[config.mk]
export PLATFORM = ihp-sg13g2
export DESIGN_NAME = linecard_rx_arbiter_flat
export DESIGN_NICKNAME = d
export VERILOG_FILES = /design/src/rtl/linecard_rx_arbiter_if.sv /design/src/rtl/linecard_rx_arbiter.sv /design/src/flat_wrapper.sv
export SDC_FILE = /design/constraint.sdc
export NUM_CORES = 1
export LEC_CHECK = 0
export BUFFER_PORTS_ARGS = -buffer_cell sg13g2_buf_1
export CAP_MARGIN = 20
export CORE_UTILIZATION = 24
export DETAILED_ROUTE_END_ITERATION = 16
export GPL_ROUTABILITY_DRIVEN = 0
export PLACE_DENSITY = 0.44
export SLEW_MARGIN = 20
export SYNTH_ARGS = -nofsm -noshare
export SYNTH_HDL_FRONTEND = slang
export SYNTH_SLANG_ARGS = --single-unit
[constraint.sdc]
create_clock -name aclk -period 4.4 [get_ports aclk]
set_input_delay 0 -clock aclk [delete_from_list [all_inputs] [get_ports aclk]]
set_output_delay 0 -clock aclk [all_outputs]
set_load 0.01 [all_outputs]
[src/rtl/linecard_rx_arbiter_if.sv]
// Receive/merged-stream bundle for the line card rx arbiter.
// Per-port AXI-stream inputs packed side by side, one tagged output stream.
interface linecard_rx_arbiter_if #(
  parameter int NUM_PORTS     = 24,
  parameter int DATA_WIDTH    = 32,
  parameter int PORT_ID_WIDTH = 5
);
  logic [NUM_PORTS-1:0]              rx_tvalid;
  logic [NUM_PORTS-1:0]              rx_tready;
  logic [NUM_PORTS*DATA_WIDTH-1:0]   rx_tdata;
  logic [NUM_PORTS*DATA_WIDTH/8-1:0] rx_tkeep;
  logic [NUM_PORTS-1:0]              rx_tlast;
  logic [NUM_PORTS-1:0]              rx_tuser;
  logic                              tx_tvalid;
  logic                              tx_tready;
  logic [DATA_WIDTH-1:0]             tx_tdata;
  logic [DATA_WIDTH/8-1:0]           tx_tkeep;
  logic                              tx_tlast;
  logic                              tx_tuser;
  logic [PORT_ID_WIDTH-1:0]          tx_tid;

  modport slave (
    input  rx_tvalid, rx_tdata, rx_tkeep, rx_tlast, rx_tuser,
    input  tx_tready,
    output rx_tready,
    output tx_tvalid, tx_tdata, tx_tkeep, tx_tlast, tx_tuser, tx_tid
  );

  modport master (
    output rx_tvalid, rx_tdata, rx_tkeep, rx_tlast, rx_tuser,
    output tx_tready,
    input  rx_tready,
    input  tx_tvalid, tx_tdata, tx_tkeep, tx_tlast, tx_tuser, tx_tid
  );
endinterface

[src/rtl/linecard_rx_arbiter.sv]
// Packet-atomic N-port rx arbiter: merges per-port streams into one
// tagged stream, drains disabled ports at frame boundaries.
module linecard_rx_arbiter #(
  parameter int NUM_PORTS     = 24,
  parameter int DATA_WIDTH    = 32,
  parameter int PORT_ID_WIDTH = 5,
  parameter int BASE_PORT     = 0,
  parameter int ARB_MODE      = 0
) (
  input  logic                 aclk,
  input  logic                 areset_n,
  input  logic [NUM_PORTS-1:0] port_enable,
  linecard_rx_arbiter_if.slave bus,
  output logic [31:0]          fwd_frames,
  output logic [31:0]          drop_frames
);
  localparam int IW = $clog2(NUM_PORTS);
  localparam int KW = DATA_WIDTH / 8;

  typedef enum logic {IDLE, GRANT} state_t;

  state_t               state;
  logic [IW-1:0]        gnt;
  logic [IW-1:0]        ptr;
  logic [IW-1:0]        win;
  logic                 found;
  int                   j;
  logic [NUM_PORTS-1:0] mode;
  logic [NUM_PORTS-1:0] in_frame;
  logic [NUM_PORTS-1:0] in_frame_nxt;
  logic [NUM_PORTS-1:0] req;
  logic [NUM_PORTS-1:0] sel;
  logic [NUM_PORTS-1:0] rdy;
  logic [NUM_PORTS-1:0] rx_hs;
  logic [NUM_PORTS-1:0] drain_last;
  logic                 granted;
  logic                 tx_hs_last;
  logic [31:0]          drop_inc;
  logic [31:0]          tid_sum;

  assign granted = (state == GRANT);
  assign req     = bus.rx_tvalid & mode;
  assign tid_sum = 32'(BASE_PORT) + 32'(gnt);

  always_comb begin
    bus.tx_tvalid = granted & bus.rx_tvalid[gnt];
    bus.tx_tdata  = bus.rx_tdata[gnt*DATA_WIDTH +: DATA_WIDTH];
    bus.tx_tkeep  = bus.rx_tkeep[gnt*KW +: KW];
    bus.tx_tlast  = granted & bus.rx_tlast[gnt];
    bus.tx_tuser  = granted & bus.rx_tuser[gnt];
    bus.tx_tid    = granted ? tid_sum[PORT_ID_WIDTH-1:0] : '0;
  end

  assign tx_hs_last = bus.tx_tvalid & bus.tx_tready & bus.tx_tlast;

  // The granted port follows tx_tready even if it was disabled while
  // waiting, so a granted frame is never split between tx and drain.
  always_comb begin
    sel          = '0;
    rdy          = '0;
    rx_hs        = '0;
    in_frame_nxt = in_frame;
    drain_last   = '0;
    drop_inc     = '0;
    for (int i = 0; i < NUM_PORTS; i++) begin
      sel[i]          = granted && (gnt == IW'(i));
      rdy[i]          = sel[i] ? bus.tx_tready : ~mode[i];
      rx_hs[i]        = bus.rx_tvalid[i] & rdy[i];
      if (rx_hs[i])
        in_frame_nxt[i] = ~bus.rx_tlast[i];
      drain_last[i]   = rx_hs[i] & bus.rx_tlast[i]
                      & ~mode[i] & ~sel[i];
      drop_inc        = drop_inc + 32'(drain_last[i]);
    end
  end

  assign bus.rx_tready = rdy;

  always_comb begin
    win   = '0;
    found = 1'b0;
    j     = 0;
    if (ARB_MODE == 0) begin
      for (int k = 0; k < NUM_PORTS; k++) begin
        j = int'(ptr) + k;
        if (j >= NUM_PORTS)
          j = j - NUM_PORTS;
        if (!found && req[j]) begin
          win   = IW'(j);
          found = 1'b1;
        end
      end
    end else begin
      for (int k = NUM_PORTS - 1; k >= 0; k--)
        if (req[k])
          win = IW'(k);
    end
  end

  always_ff @(posedge aclk or negedge areset_n) begin
    if (!areset_n) begin
      state       <= IDLE;
      gnt         <= '0;
      ptr         <= '0;
      mode        <= '1;
      in_frame    <= '0;
      fwd_frames  <= '0;
      drop_frames <= '0;
    end else begin
      in_frame    <= in_frame_nxt;
      // Mode only follows enable at a frame boundary.
      mode        <= (mode & in_frame_nxt)
                   | (port_enable & ~in_frame_nxt);
      fwd_frames  <= fwd_frames + 32'(tx_hs_last);
      drop_frames <= drop_frames + drop_inc;
      case (state)
        IDLE: begin
          if (|req) begin
            gnt   <= win;
            state <= GRANT;
          end
        end
        GRANT: begin
          if (tx_hs_last) begin
            state <= IDLE;
            ptr   <= (gnt == IW'(NUM_PORTS - 1)) ? '0
                   : gnt + 1'b1;
          end
        end
        default: state <= IDLE;
      endcase
    end
  end
endmodule

[src/flat_wrapper.sv]
// flat-port wrapper written by rule: the top's interface ports become plain ports
module linecard_rx_arbiter_flat 
#(
  parameter int NUM_PORTS     = 24,
  parameter int DATA_WIDTH    = 32,
  parameter int PORT_ID_WIDTH = 5,
  parameter int BASE_PORT     = 0,
  parameter int ARB_MODE      = 0
)
  (aclk, areset_n, port_enable, fwd_frames, drop_frames, bus_rx_tvalid, bus_rx_tdata, bus_rx_tkeep, bus_rx_tlast, bus_rx_tuser, bus_tx_tready, bus_rx_tready, bus_tx_tvalid, bus_tx_tdata, bus_tx_tkeep, bus_tx_tlast, bus_tx_tuser, bus_tx_tid);
  linecard_rx_arbiter_if #(.NUM_PORTS(NUM_PORTS), .DATA_WIDTH(DATA_WIDTH), .PORT_ID_WIDTH(PORT_ID_WIDTH)) bus_i ();
  input  logic aclk;
  input  logic areset_n;
  input  logic [NUM_PORTS-1:0] port_enable;
  output logic [31:0] fwd_frames;
  output logic [31:0] drop_frames;
  input wire logic [$bits(bus_i.rx_tvalid)-1:0] bus_rx_tvalid;
  input wire logic [$bits(bus_i.rx_tdata)-1:0] bus_rx_tdata;
  input wire logic [$bits(bus_i.rx_tkeep)-1:0] bus_rx_tkeep;
  input wire logic [$bits(bus_i.rx_tlast)-1:0] bus_rx_tlast;
  input wire logic [$bits(bus_i.rx_tuser)-1:0] bus_rx_tuser;
  input wire logic [$bits(bus_i.tx_tready)-1:0] bus_tx_tready;
  output wire logic [$bits(bus_i.rx_tready)-1:0] bus_rx_tready;
  output wire logic [$bits(bus_i.tx_tvalid)-1:0] bus_tx_tvalid;
  output wire logic [$bits(bus_i.tx_tdata)-1:0] bus_tx_tdata;
  output wire logic [$bits(bus_i.tx_tkeep)-1:0] bus_tx_tkeep;
  output wire logic [$bits(bus_i.tx_tlast)-1:0] bus_tx_tlast;
  output wire logic [$bits(bus_i.tx_tuser)-1:0] bus_tx_tuser;
  output wire logic [$bits(bus_i.tx_tid)-1:0] bus_tx_tid;
  assign bus_i.rx_tvalid = bus_rx_tvalid;
  assign bus_i.rx_tdata = bus_rx_tdata;
  assign bus_i.rx_tkeep = bus_rx_tkeep;
  assign bus_i.rx_tlast = bus_rx_tlast;
  assign bus_i.rx_tuser = bus_rx_tuser;
  assign bus_i.tx_tready = bus_tx_tready;
  assign bus_rx_tready = bus_i.rx_tready;
  assign bus_tx_tvalid = bus_i.tx_tvalid;
  assign bus_tx_tdata = bus_i.tx_tdata;
  assign bus_tx_tkeep = bus_i.tx_tkeep;
  assign bus_tx_tlast = bus_i.tx_tlast;
  assign bus_tx_tuser = bus_i.tx_tuser;
  assign bus_tx_tid = bus_i.tx_tid;
  linecard_rx_arbiter #(.NUM_PORTS(NUM_PORTS), .DATA_WIDTH(DATA_WIDTH), .PORT_ID_WIDTH(PORT_ID_WIDTH), .BASE_PORT(BASE_PORT), .ARB_MODE(ARB_MODE)) u_core (.aclk(aclk), .areset_n(areset_n), .port_enable(port_enable), .bus(bus_i), .fwd_frames(fwd_frames), .drop_frames(drop_frames));
endmodule
After elaboration in Yosys (flattened, before gate mapping)
Cells that the tools add are included.
{ "op_classes": {"add_sub_neg": 73, "n_eq_ne": 23, "reduce_logical": 74, "mux": 202, "shifts": 2, "n_bitwise": 179, "div_mod_pow": 0, "mul": 0, "order_cmp": 49} }
{ "ops": {"columns": ["operator", "n"], "rows": [
  ["$lt 32x7->1 const B", 24],
  ["$mux 32", 24],
  ["$shiftx 768x11->32", 1],
  ["$add 32x1->32", 23],
  ["$ge 32x6->1 const B", 23],
  ["$sub 32x6->32 const B", 23],
  ["$bmux 1 s5", 27],
  ["$mux 5", 26],
  ["$mux 1", 124],
  ["$and 1x1->1", 101],
  ["$shiftx 96x8->4", 1],
  ["$not 1->1", 73],
  ["$and 24x24->24", 3],
  ["$add 5x4->6 const B", 8],
  ["$add 5x5->6 const B", 8],
  ["$logic_and 1x1->1", 47],
  ["$eq 5x4->1 const B", 8],
  ["$eq 5x5->1 const B", 8],
  ["$add 32x32->32", 1],
  ["$add 5x3->6 const B", 4],
  ["$not 24->24", 1],
  ["$or 24x24->24", 1],
  ["$reduce_or 24->1", 1],
  ["$logic_not 1->1", 23],
  ["13 further kinds", 19]
]} }
{ "totals": {"regBits": 123, "ramBits": 0, "n_memories": 0, "latch_bits": 0, "romBits": 0, "word_cells": 609, "inputBits": 963} }

Logic depth before layout (Yosys ltp)
Gate-level depths: netlist (run 1).
{ "logic_depth": {"word_depth": 75, "mapped_depth": 27, "depth_no_buf": 18} }

Worst setup path before layout (run 1)
OpenSTA, ideal clock, no wires.
{ "synth_timing": {"kind": "register to register", "from": "reg u_core.gnt[0]", "to": "reg u_core.drop_frames[24]", "slack_ns": 1.251, "arrival_ns": 3.025, "setup_ns": 0.123, "period_less_slack_ns": 3.149, "path_stages_with_launch": 28, "cell_sequence": "dfrbpq_1 > buf_4 > buf_8 > and2_1 > buf_2 > nand3_1 > buf_2 > and2_1 > or4_2 > and2_1 > buf_8 > a21o_1 > buf_8 > nand3_1 > buf_4 > a21o_2 > buf_4 > mux2_1 > or4_1 > xnor2_1 > a21oi_2 > a221oi_1 > o21ai_1 > buf_4 > a21oi_2 > buf_8 > nand4_1 > xnor2_1"} }
{ "synth_via": {"elab_chain_cells": 31, "word_cells_on_any_way": 216, "classes_between": "add/sub (24); eq/ne (23); mux (24); bitwise (120); reduce/logical (25)"} }
{ "synth_lines": {"columns": ["item", "line", "rtl"], "rows": [
  ["start, declared", "linecard_rx_arbiter.sv:23", "logic [IW-1:0] gnt;"],
  ["start signal, assigned", "linecard_rx_arbiter.sv:119", "gnt <= win;"],
  ["$eq 5x1->1 or $logic_not 5->1 (tied branches)", "linecard_rx_arbiter.sv:66", "sel[i] = granted && (gnt == IW'(i));"],
  ["$logic_and 1x1->1", "linecard_rx_arbiter.sv:66", null],
  ["$mux 1", "linecard_rx_arbiter.sv:67", "rdy[i] = sel[i] ? bus.tx_tready : ~mode[i];"],
  ["$and 1x1->1", "linecard_rx_arbiter.sv:68", "rx_hs[i] = bus.rx_tvalid[i] & rdy[i];"],
  ["$and 1x1->1", "linecard_rx_arbiter.sv:71", "drain_last[i] = rx_hs[i] & bus.rx_tlast[i]"],
  ["$and 1x1->1 (2 in a row)", "linecard_rx_arbiter.sv:72", "& ~mode[i] & ~sel[i];"],
  ["$add 1x1->2", "linecard_rx_arbiter.sv:73", "drop_inc = drop_inc + 32'(drain_last[i]);"],
  ["$add 32x1->32 (21 in a row)", "linecard_rx_arbiter.sv:73", null],
  ["$add 32x1->32 (*)", "linecard_rx_arbiter.sv:73", null],
  ["$add 32x32->32 (*)", "linecard_rx_arbiter.sv:115", "drop_frames <= drop_frames + drop_inc;"],
  ["end signal, assigned", "linecard_rx_arbiter.sv:115", null],
  ["end, declared", "linecard_rx_arbiter.sv:15", "output logic [31:0] drop_frames"]
]} }
Every way passes the cells marked *; elsewhere a longest branch is shown, timed or not.
A chain may end at the register's enable or synchronous reset.

Worst setup path in the final report (run 1)
{ "layout_timing": {"from": "reg u_core.gnt[3]", "to": "reg u_core.drop_frames[22]"} }
The elaborated chain is that of the path after synthesis.

==> summary.md, run 1 <==
| Metric | Value |
|---|---|
| Final setup viols | 0 |
| Width of the die | 412 um |
| Total length of routed Metal3 wires | 90500 um |
| Vias in the first global route | between 20000 and 25000 |
| WP data required | between 4000 and 5000 ps |
| WL Metal4 | about 6500 um |
| Worst r2r path cells | 19 |
| WP data arrival | 4230 ps |
| Failing checks | max-fanout violations |
| Area contributors post-synth | mux4_1 (35%), dfrbpq_1 (18%), nand2_1 (5.2%) |
| Mapped Nets | between 3000 and 4000 |
| Post-Synthesis Cells | 2068 |
| Max-fanout violation count | 1 |
| Final core occ | 31.1% |
| Largest net degree at the start of global routing | 17 |
| DRC Markers | 0 |
| Most common cell after layout, fill and taps aside | buf_1 |
| Crit Path Max Fanout | 8 |
| WL/cell | about 57 um |
| Total number of vias | between 20000 and 25000 |
| Critical path class | reg -> reg |
| Status | finished, violations left |
| Design Area, Final | roughly 0.044 sq mm |
| Register area share after synthesis | 17.6% |
| CTS tree | done |
| Fmax achieved | roughly 250 MHz |
| Initial core utilization | 24.2% |
| Setup TNS | 0 ps |
| Period utilisation layout | roughly 90% |
| Initial antenna violation count | 21 |
| Tap cells | 0 |
| Max H-tree Level | 5 |
| Max VDD drop | about 10000 uV |
| Placed cells | between 3000 and 4000 |
| Synth top area share | approximately 35% |
| Routed WL | 181000 um |
| Total of max-cap violations | 0 |
| Flop-to-flop setup slack | ~340 ps |
| Hold Crit Class | in -> reg |
| Synthesized area | around 0.034 sq mm |
| Post-layout minimum cycle time | approximately 4100 ps |
| Layout area overhead | 28.2% |
| Cts bufs inserted | ~50 |
| Starting DRT DRC Count | 1471 |
| Startpoint types | flop |
| Root Driver | buf_16 |
| Port Buffers | 1094 |
| Syn Area/Cell | roughly 17 sq um |
| First-pass GRT wire length | between 200000 and 250000 um |
| Worst skew pair latency | between 200 and 300 ps |
| Flops & latches, synth | between 100 and 150 |
| Clock transition at path regs | about 20 ps |
| DP Area | around 0.041 sq mm |
| Drt via density | around 7.0 |
| Row count | approximately 100 |
| Leakage | between 6000 and 7000 nW |
| Post-CTS sizing | 0 |
| Die Span Y | roughly 410 um |
| Final std cells w/o fill | 3173 |
| Main synth FF type | dfrbpq_1 |
| Clock Sinks | 123 |
| Detailed Routing Iterations Pass 1 | 4 |
| Tot GR Track Use | 13.3% |
| Hold Fails Final Rpt | 0 |
| Die area | about 0.17 sq mm |
| Syn. warnings | 1 |
| Hold depth | 2 |
| Post-route antenna net violation count | 0 |
| Metal2 Wirelength | 82800 um |
| Slew headroom | around three quarters |
| Slew Limit Fails | 0 |
| Nets | 4124 |
| Unique masters post-synth | between 40 and 50 |
| # IOs | ~1100 |
| RSZ-0062 raised after global routing | false |
| Actual slew at the worst max-slew pin | 593 ps |
| Bufs on Longest Clock Path | 3 |
| Total chip power | 14.8 mW |
| Share of cells above drive strength 1 | approximately 2.6% |
| Post-CTS setup buffers | 0 |
| Most frequent cells in the layout | buf_1 (1300), mux4_1 (311), nand2_1 (243), o21ai_1 (175), dfrbpq_1 (123) |
| Clk_skew | roughly 8 ps |
| Core ar. | around 0.14 sq mm |
| Pwr dens | 338 mW/mm^2 |
| Overflow after GRT | 0 |
| Worst Setup End Kind | flop |
| Cell taking the most area after synthesis | mux4_1 |
| DPL Wire Length | 164000 um |
==> kinds of logic (layout without fill, tap and decap cells) <==
group | after synthesis | count (layout) | synth area share (%)
AND/OR/NAND/NOR | 746 | 746 | 19.3
multiplexers | 399 | 399 | 39.4
AO/OA/AOI/OAI | 361 | 361 | 10.5
buffers and inverters | 338 | 1434 | 8.89
flip-flops | 123 | 123 | 17.6
XOR/XNOR | 101 | 101 | 4.29
other | 0 | 9 | 0
==> state kept, by name (all words and copies together), names as in the netlist <==
name                count
u_core.ptr              5
u_core.fwd_frames      32
u_core.in_frame        24
u_core.mode            24
u_core.granted          1
u_core.gnt              5
u_core.drop_frames     32
==> synth_stat cells (27+ instances only) <==
master / number
and2_1: 77
a22oi_1: 29
buf_2: 58
a21oi_1: 101
nor2b_1: 42
inv_1: 30
buf_1: 198
xnor2_1: 75
o21ai_1: 175
nand2b_1: 50
nor2_1: 83
a221oi_1: 33
buf_4: 31
dfrbpq_1: 123
nand2_1: 243
nand3_1: 83
mux2_1: 85
and3_1: 27
mux4_1: 311
nand4_1: 43
==> worst max-delay path, stage by stage, from the launching register on <==
cell and delay [ps]:
dfrbpq_1 190, buf_1 150, nor2b_2 210, nand3_1 230, a221oi_1 350, or3_1 210
nand4_1 180, xor2_1 230, xnor2_1 380, mux2_2 230, nand4_1 110, mux2_2 180
a21oi_1 100, a21oi_2 70, a221oi_1 210, o21ai_1 260, a21oi_2 210, buf_1 180
nand4_1 160, xnor2_1 120
==> metrics by stage <==
step / setup WS [ps] / hold slack, ps
floorplan: 1250 / 81.3
global placement: 490 / 144
detailed placement: 459 / 144
CTS: 517 / 11.4
global route: 110 / 8.92
finish: 339 / 35.3
==> path summary, 6_finish.rpt <==
check / from / end
min reg2reg: u_core.drop_frames[31]$_DFF_PN0_ / u_core.drop_frames[31]$_DFF_PN0_
min: bus_rx_tlast[14] / u_core.in_frame[14]$_DFF_PN0_
max in group asynchronous: areset_n / u_core.gnt[1]$_DFFE_PN0P_
min in group asynchronous: areset_n / u_core.mode[18]$_DFF_PN1_
max: u_core.gnt[3]$_DFFE_PN0P_ / u_core.drop_frames[22]$_DFF_PN0_
max reg2reg: u_core.gnt[3]$_DFFE_PN0P_ / u_core.drop_frames[22]$_DFF_PN0_
==> cell type report <==
class | instances | area [sq um]
antenna | 9 | 49.0
clock buffer | 49 | 2220
clock inverter | 5 | 27.2
fill | 9530 | 97200
inverter | 35 | 203
multi-input combinational | 1607 | 25100
sequential | 123 | 6030
timing repair buffer | 1345 | 10200
==> report_power, final <==
group          switching (mW)  internal (mW)  total (mW)
Sequential              0.248           1.98        2.23
Combinational            5.61           4.81        10.4
Clock                   0.556           1.61        2.17
Total                    6.42           8.40        14.8
==> repair_timing <==
| action | in CTS | in global routing |
|---|---|---|
| hold buffers | 44 | 0 |
| endpoints found under the hold margin | 41 | 0 |
| setup endpoints to repair | 0 | 0 |
==> layer usage <==
metal   up-vias  track usage [%]  part of all wire [%]
Metal4       66            0.572                   3.6
Metal5        -            0.638                  0.95
Metal2    11100             28.2                    46
Metal1    10300                -                     -
Metal3      760             23.9                    50
Note: power is estimated with default switching activity, not from simulation.
==> inputs of run 2 (changes only) <==
Settings changed: MAX_ROUTING_LAYER set to Metal4.
==> summary.md, run 2 (synthesis gave the netlist of run 1 again) <==
| Metric | Value |
|---|---|
| Status | finished, violations left |
| Failing checks | max-fanout violations |
| WP data arrival | 4210 ps (-20 ps) |
| Actual slew at the worst max-slew pin | 605 ps (+11.5 ps) |
| Critical path cell sequence | buf_1 -> nor2b_2 -> nand3_1 -> a221oi_1 -> or3_1 -> nand4_1 -> xor2_1 -> xnor2_1 -> mux2_2 -> nand4_1 -> mux2_2 -> a21oi_1 -> a21oi_2 -> a221oi_1 -> o21ai_1 -> a21oi_2 -> buf_1 -> nand4_1 -> xnor2_1 |
| First-pass GRT wire length | 238000 um (+0.72%) |
| DPL Wire Length | 164000 um (unchanged) |
| Nets | 4124 (unchanged) |
| Bufs on Longest Clock Path | 3 (unchanged) |
| Metal2 Wirelength | 83700 um (+1.1%) |
| Critical path class | reg -> reg |
| WP data required | 4570 ps (about the same) |
| Final setup viols | 0 (unchanged) |
| WL/cell | 57.0 um (-0.36%) |
| Hold Fails Final Rpt | 0 (unchanged) |
| Port Buffers | 1094 (unchanged) |
| Largest net degree at the start of global routing | 17 (unchanged) |
| Crit-path slowest cell | xnor2_1 |
| Overflow after GRT | 0 (unchanged) |
| Clock power frac | 14.7% (about the same) |
| Worst skew pair latency | 290 ps (about the same) |
| # IOs | 1095 (unchanged) |
| Worst setup margin | 365 ps (+25.5 ps) |
| Gate power share | 70.3% (about the same) |
| Width of the die | 412 um (unchanged) |
| Most frequent cells in the layout | buf_1 (1300), mux4_1 (311), nand2_1 (243), o21ai_1 (175), dfrbpq_1 (123) |
| Total length of routed Metal3 wires | 92300 um (+1.9%) |
| Net Sw Frac | 43.3% (about the same) |
| Sequential power share | 15.0% (about the same) |
| Worst Setup End Kind | flop |
| Startpoint types | flop |
| Leakage | 6290 nW (about the same) |
| Period utilisation layout | 91.7% (-0.58 points) |
| Total number of vias | 22100 (-0.52%) |
| DRC Markers | 0 (unchanged) |
| Share of cells above drive strength 1 | 2.62% (unchanged) |
| Setup TNS | 0 ps (unchanged) |
| Setup crit start | u_core.gnt[3]$_DFFE_PN0P_ |
| Clk_skew | 9.02 ps (+1.11 ps) |
| Pwr dens | 338 mW/mm^2 (about the same) |
| Worst r2r src | u_core.gnt[3]$_DFFE_PN0P_ |
| Detailed Routing Iterations Pass 1 | 5 (+1) |
| Initial antenna violation count | 16 (-24%) |
| Hold Crit Class | in -> reg |
| Tap cells | 0 (unchanged) |
| Die area | 0.170 sq mm (unchanged) |
| Starting DRT DRC Count | 1490 (+1.3%) |
| Slew headroom | 75.9% (-0.46 points) |
| Max H-tree Level | 5 (unchanged) |
| Core ar. | 0.141 sq mm (unchanged) |
| Total of max-cap violations | 0 (unchanged) |
| WL Metal4 | 5300 um (-18%) |
| Pint | 8.40 mW (about the same) |
| Initial core utilization | 24.2% (unchanged) |
| Fmax achieved | 248 MHz (+0.63%) |
| Post-CTS sizing | 0 (unchanged) |
| Row count | 99 (unchanged) |
| Tot GR Track Use | 18.3% (+5.0 points) |
| Max-fanout violation count | 1 (unchanged) |
| Layout area overhead | 28.3% (about the same) |
| Hold_sp | bus_rx_tlast[21] |
| Max VDD drop | 10100 uV (+0.24%) |
| Clock transition at path regs | 20 ps (about the same) |
| Vias in the first global route | 23700 (+0.60%) |
| Cts bufs inserted | 49 (unchanged) |
| Most frequent CP cell | nand4_1 |
| Post-route antenna net violation count | 0 (unchanged) |
| CP max stage delay | 390 ps (about the same) |
| RSZ-0062 raised after global routing | false |
| Drt via density | 6.96 (-0.74%) |
| Routed WL | 181000 um (-0.14%) |
| Crit Path Max Fanout | 8 (unchanged) |
| Root Driver | buf_16 |
| Total chip power | 14.8 mW (about the same) |
| Post-layout minimum cycle time | 4040 ps (-25.5 ps) |
| Sw Pwr | 6.43 mW (+0.12%) |
| Die Span Y | 412 um (unchanged) |
| CTS tree | done |
| Setup slack at placement | 459 ps (unchanged) |
| Largest registers | u_core.drop_frames x32, u_core.fwd_frames x32 |
| Slew Limit Fails | 0 (unchanged) |
| Most common cell after layout, fill and taps aside | buf_1 |
| Clock Sinks | 123 (unchanged) |
==> run 2: cell count changes in the layout (fill, tap and decap cells not counted), sizes merged <==
| cell | change |
|---|---|
| antennanp | +7 |
==> run 2: final timing paths <==
kind                                                     to  slack (ps)  cells after the start
min reg2reg                 u_core.fwd_frames[31]$_DFF_PN0_         280                      1
max in group asynchronous         u_core.gnt[1]$_DFFE_PN0P_        2980                      6
min in group asynchronous         u_core.mode[18]$_DFF_PN1_         330                      2
max                        u_core.drop_frames[11]$_DFF_PN0_         360                     19
max reg2reg                u_core.drop_frames[11]$_DFF_PN0_         360                     19
min                           u_core.in_frame[21]$_DFF_PN0_          20                      2
==> run 2: final cells by class <==
type | count | area, sq um
Antenna cell | 16 | 87.1
Multi-Input combinational cell | 1607 | 25100
Timing Repair Buffer | 1345 | 10200
Clock inverter | 5 | 27.2
Fill cell | 9523 | 97200
Sequential cell | 123 | 6030
Clock buffer | 49 | 2220
Inverter | 35 | 203
==> run 2: what timing repair did <==
| item | CTS | global route |
|---|---|---|
| setup buffers | 0 | 0 |
| hold buffers | 44 | 0 |
| hold endpoints to repair | 41 | 0 |
==> run 2: through the flow <==
step | cells | utilization [%] | hold WS (ps) | instance area, sq um
finish | 3180 | 31.1 | 15.2 | 43900
global route | 3180 | 31.1 | 10.9 | 43900
CTS | 3164 | 31.0 | 11.4 | 43800
detailed placement | 3066 | 28.9 | 144 | 40800
global placement | 3066 | 28.9 | 144 | 40800
floorplan | 2068 | - | 81.3 | 34200
==> run 2: power by group through the flow <==
stage	clock [mW]	combinational, mW	sequential [mW]
2_1_floorplan	0	7.68	2.06
6_report	2.18	10.4	2.23
4_1_cts	2.18	10.3	2.23
3_3_place_gp	0	10.3	2.24
3_5_place_dp	0	10.2	2.24
5_1_grt	2.24	11.1	2.26
==> run 2: per-layer routing <==
| metal | track usage, % | vias up | part of all wire (%) |
|---|---|---|---|
| Metal1 | - | 10300 | - |
| Metal5 | - | - | 0 |
| Metal3 | 24.5 | 601 | 51 |
| Metal2 | 28.5 | 11200 | 46 |
| Metal4 | 0.339 | 0 | 2.9 |
==> run 2: worst max-delay path: cells and delay by family (launching register included) <==
kind,cells,cell delay (ps)
multiplexers,2,410
flip-flops,1,190
XOR/XNOR,3,730
AND/OR/NAND/NOR,6,1070
buffers and inverters,2,340
AO/OA/AOI/OAI,6,1180
==> inputs of run 3 (changes only) <==
Settings changed: CORE_MARGIN set to 22.
==> summary.md, run 3 (synthesis gave the netlist of run 1 again) <==
| Metric | Value |
|---|---|
| Share of cells above drive strength 1 | 2.79% (+0.16 points) |
| # IOs | 1095 (unchanged) |
| Setup TNS | 0 ps (unchanged) |
| WP data arrival | 4270 ps (+60 ps) |
| Slew Limit Fails | 0 (unchanged) |
| Critical path class | reg -> reg |
| Hold slack | 16.0 ps (+0.794 ps) |
| Largest registers | u_core.drop_frames x32, u_core.fwd_frames x32 |
| Failing checks | max-fanout violations |
| Overflow after GRT | 0 (unchanged) |
| Total of max-cap violations | 0 (unchanged) |
| Fillcell total | 9576 (+0.56%) |
| Slew headroom | 77.2% (+1.3 points) |
| Tot GR Track Use | 18.0% (-0.31 points) |
| Hold Crit Class | in -> reg |
| Most frequent cells in the layout | buf_1 (1290), mux4_1 (311), nand2_1 (243), o21ai_1 (175), dfrbpq_1 (123) |
| Worst skew pair latency | 300 ps (about the same) |
| Final setup viols | 0 (unchanged) |
| Setup slack at placement | 237 ps (-221 ps) |
| Clk_skew | 11.6 ps (+2.61 ps) |
| Clock Sinks | 123 (unchanged) |
| DPL Wire Length | 167000 um (+2.0%) |
| Largest net degree at the start of global routing | 17 (unchanged) |
| Vias in the first global route | 23500 (-0.66%) |
| Crit Path Max Fanout | 8 (unchanged) |
| Leakage | 6290 nW (about the same) |
| Initial core utilization | 24.2% (-0.031 points) |
| WL/cell | 58.2 um (+2.0%) |
| Most common cell after layout, fill and taps aside | buf_1 |
| Root Driver | buf_16 |
| Width of the die | 421 um (+2.2%) |
| Routed WL | 185000 um (+2.1%) |
| Clock transition at path regs | 20 ps (about the same) |
| Die area | 0.178 sq mm (+4.4%) |
| Status | finished, violations left |
| Total chip power | 14.8 mW (-0.28%) |
| First-pass GRT wire length | 243000 um (+2.3%) |
| Max VDD drop | 6180 uV (-39%) |
| Total number of vias | 22300 (+0.61%) |
| Initial antenna violation count | 24 (+8) |
| WP data required | 4570 ps (about the same) |
| Post-layout minimum cycle time | 4090 ps (+59.1 ps) |
| Nets | 4118 (-0.15%) |
| Most frequent CP cell | nand4_1 |
| Row count | 99 (unchanged) |
| CTS tree | done |
| Bufs on Longest Clock Path | 3 (unchanged) |
| Tap cells | 0 (unchanged) |
| Worst Setup End Kind | flop |
| DRC Markers | 0 (unchanged) |
| Startpoint types | flop |
| Cts bufs inserted | 49 (unchanged) |
| RSZ-0062 raised after global routing | false |
| Hold Fails Final Rpt | 0 (unchanged) |
| Worst setup margin | 306 ps (-59.1 ps) |
| Pwr dens | 337 mW/mm^2 (-0.34%) |
| Port Buffers | 1094 (unchanged) |
| Critical path cell sequence | nor2b_2 -> buf_1 -> nand3_1 -> a221oi_1 -> or3_1 -> nand4_1 -> xor2_1 -> xnor2_1 -> mux2_2 -> nand4_1 -> mux2_2 -> a21oi_1 -> a21oi_2 -> a221oi_1 -> o21ai_1 -> buf_8 -> a21oi_2 -> buf_1 -> nand4_1 -> xnor2_1 |
| Crit-path slowest cell | xnor2_1 |
| Core ar. | 0.141 sq mm (+0.13%) |
| Period utilisation layout | 93.0% (+1.3 points) |
| Max H-tree Level | 5 (unchanged) |
| Detailed Routing Iterations Pass 1 | 5 (unchanged) |
| Fmax achieved | 244 MHz (-1.4%) |
| Die Span Y | 421 um (+2.2%) |
| Starting DRT DRC Count | 1559 (+4.6%) |
| Actual slew at the worst max-slew pin | 572 ps (-32.4 ps) |
| Layout area overhead | 28.4% (about the same) |
| Drt via density | 7.01 (+0.58%) |
| CP max stage delay | 370 ps (-20 ps) |
| Max-fanout violation count | 1 (unchanged) |
| Post-route antenna net violation count | 0 (unchanged) |
## run 3: cell count changes in the layout (fill, tap and decap cells not counted)
cell	change
buf_1	-10
antennanp	+7
buf_4	+1
a21oi_2	+1
a21oi_1	-1
buf_8	+1
buf_2	+2
## run 3: repair_timing
item | CTS | global route
resized for setup | 0 | 1
endpoints found under the hold margin | 39 | 0
endpoints found under the setup margin | 0 | 21
setup buffers | 0 | 1
hold buffers | 44 | 0
## run 3: worst paths after layout
check	startpoint	to	slack (ps)	cells past startpoint
hold / removal	bus_rx_tlast[10]	u_core.in_frame[10]$_DFF_PN0_	20	2
max in group asynchronous	areset_n	u_core.fwd_frames[2]$_DFF_PN0_	3230	5
hold reg to reg	u_core.fwd_frames[31]$_DFF_PN0_	u_core.fwd_frames[31]$_DFF_PN0_	280	1
setup / recovery	u_core.granted$_DFF_PN0_	u_core.drop_frames[22]$_DFF_PN0_	310	20
setup reg to reg	u_core.granted$_DFF_PN0_	u_core.drop_frames[22]$_DFF_PN0_	310	20
min in group asynchronous	areset_n	u_core.mode[18]$_DFF_PN1_	80	1
## run 3: final cells by class
class	count	area (sq um)	share of cell area [%]
clock buffer	49	2220	5.07
clock inverter	5	27.2	0.0620
multi-input combinational	1607	25100	57.3
sequential	123	6030	13.7
antenna	23	125	0.285
timing repair buffer	1339	10100	23.1
inverter	35	203	0.463
## run 3: critical path, delay by kind of cell, from the launching register on
kind,cells,cell delay (ps)
flops,1,230
simple gates,6,1160
compound gates,6,990
mux,2,400
xor+xnor,3,700
buf+inv,3,510
## run 3: metal layers
| metal | up-vias | GRT usage, % | routed length (um) |
|---|---|---|---|
| Metal1 | 10300 | - | - |
| Metal2 | 11300 | 28.6 | 85900 |
| Metal3 | 691 | 23.6 | 92800 |
| Metal4 | 0 | 0.344 | 6320 |
| Metal5 | - | - | 0 |
## run 3: report_power, final
| part | internal, mW | switching, mW |
|---|---|---|
| Sequential | 1.98 | 0.266 |
| Combinational | 4.81 | 5.55 |
| Clock | 1.61 | 0.569 |
| Total | 8.41 | 6.38 |
## run 3: per-stage QoR
step	utilization, %	std cells	cell area (sq um)
floorplan	-	2068	34200
CTS	31.0	3157	43700
detailed placement	28.9	3059	40800
global placement	28.9	3059	40800
finish	31.1	3181	43900
global route	31.1	3180	43900
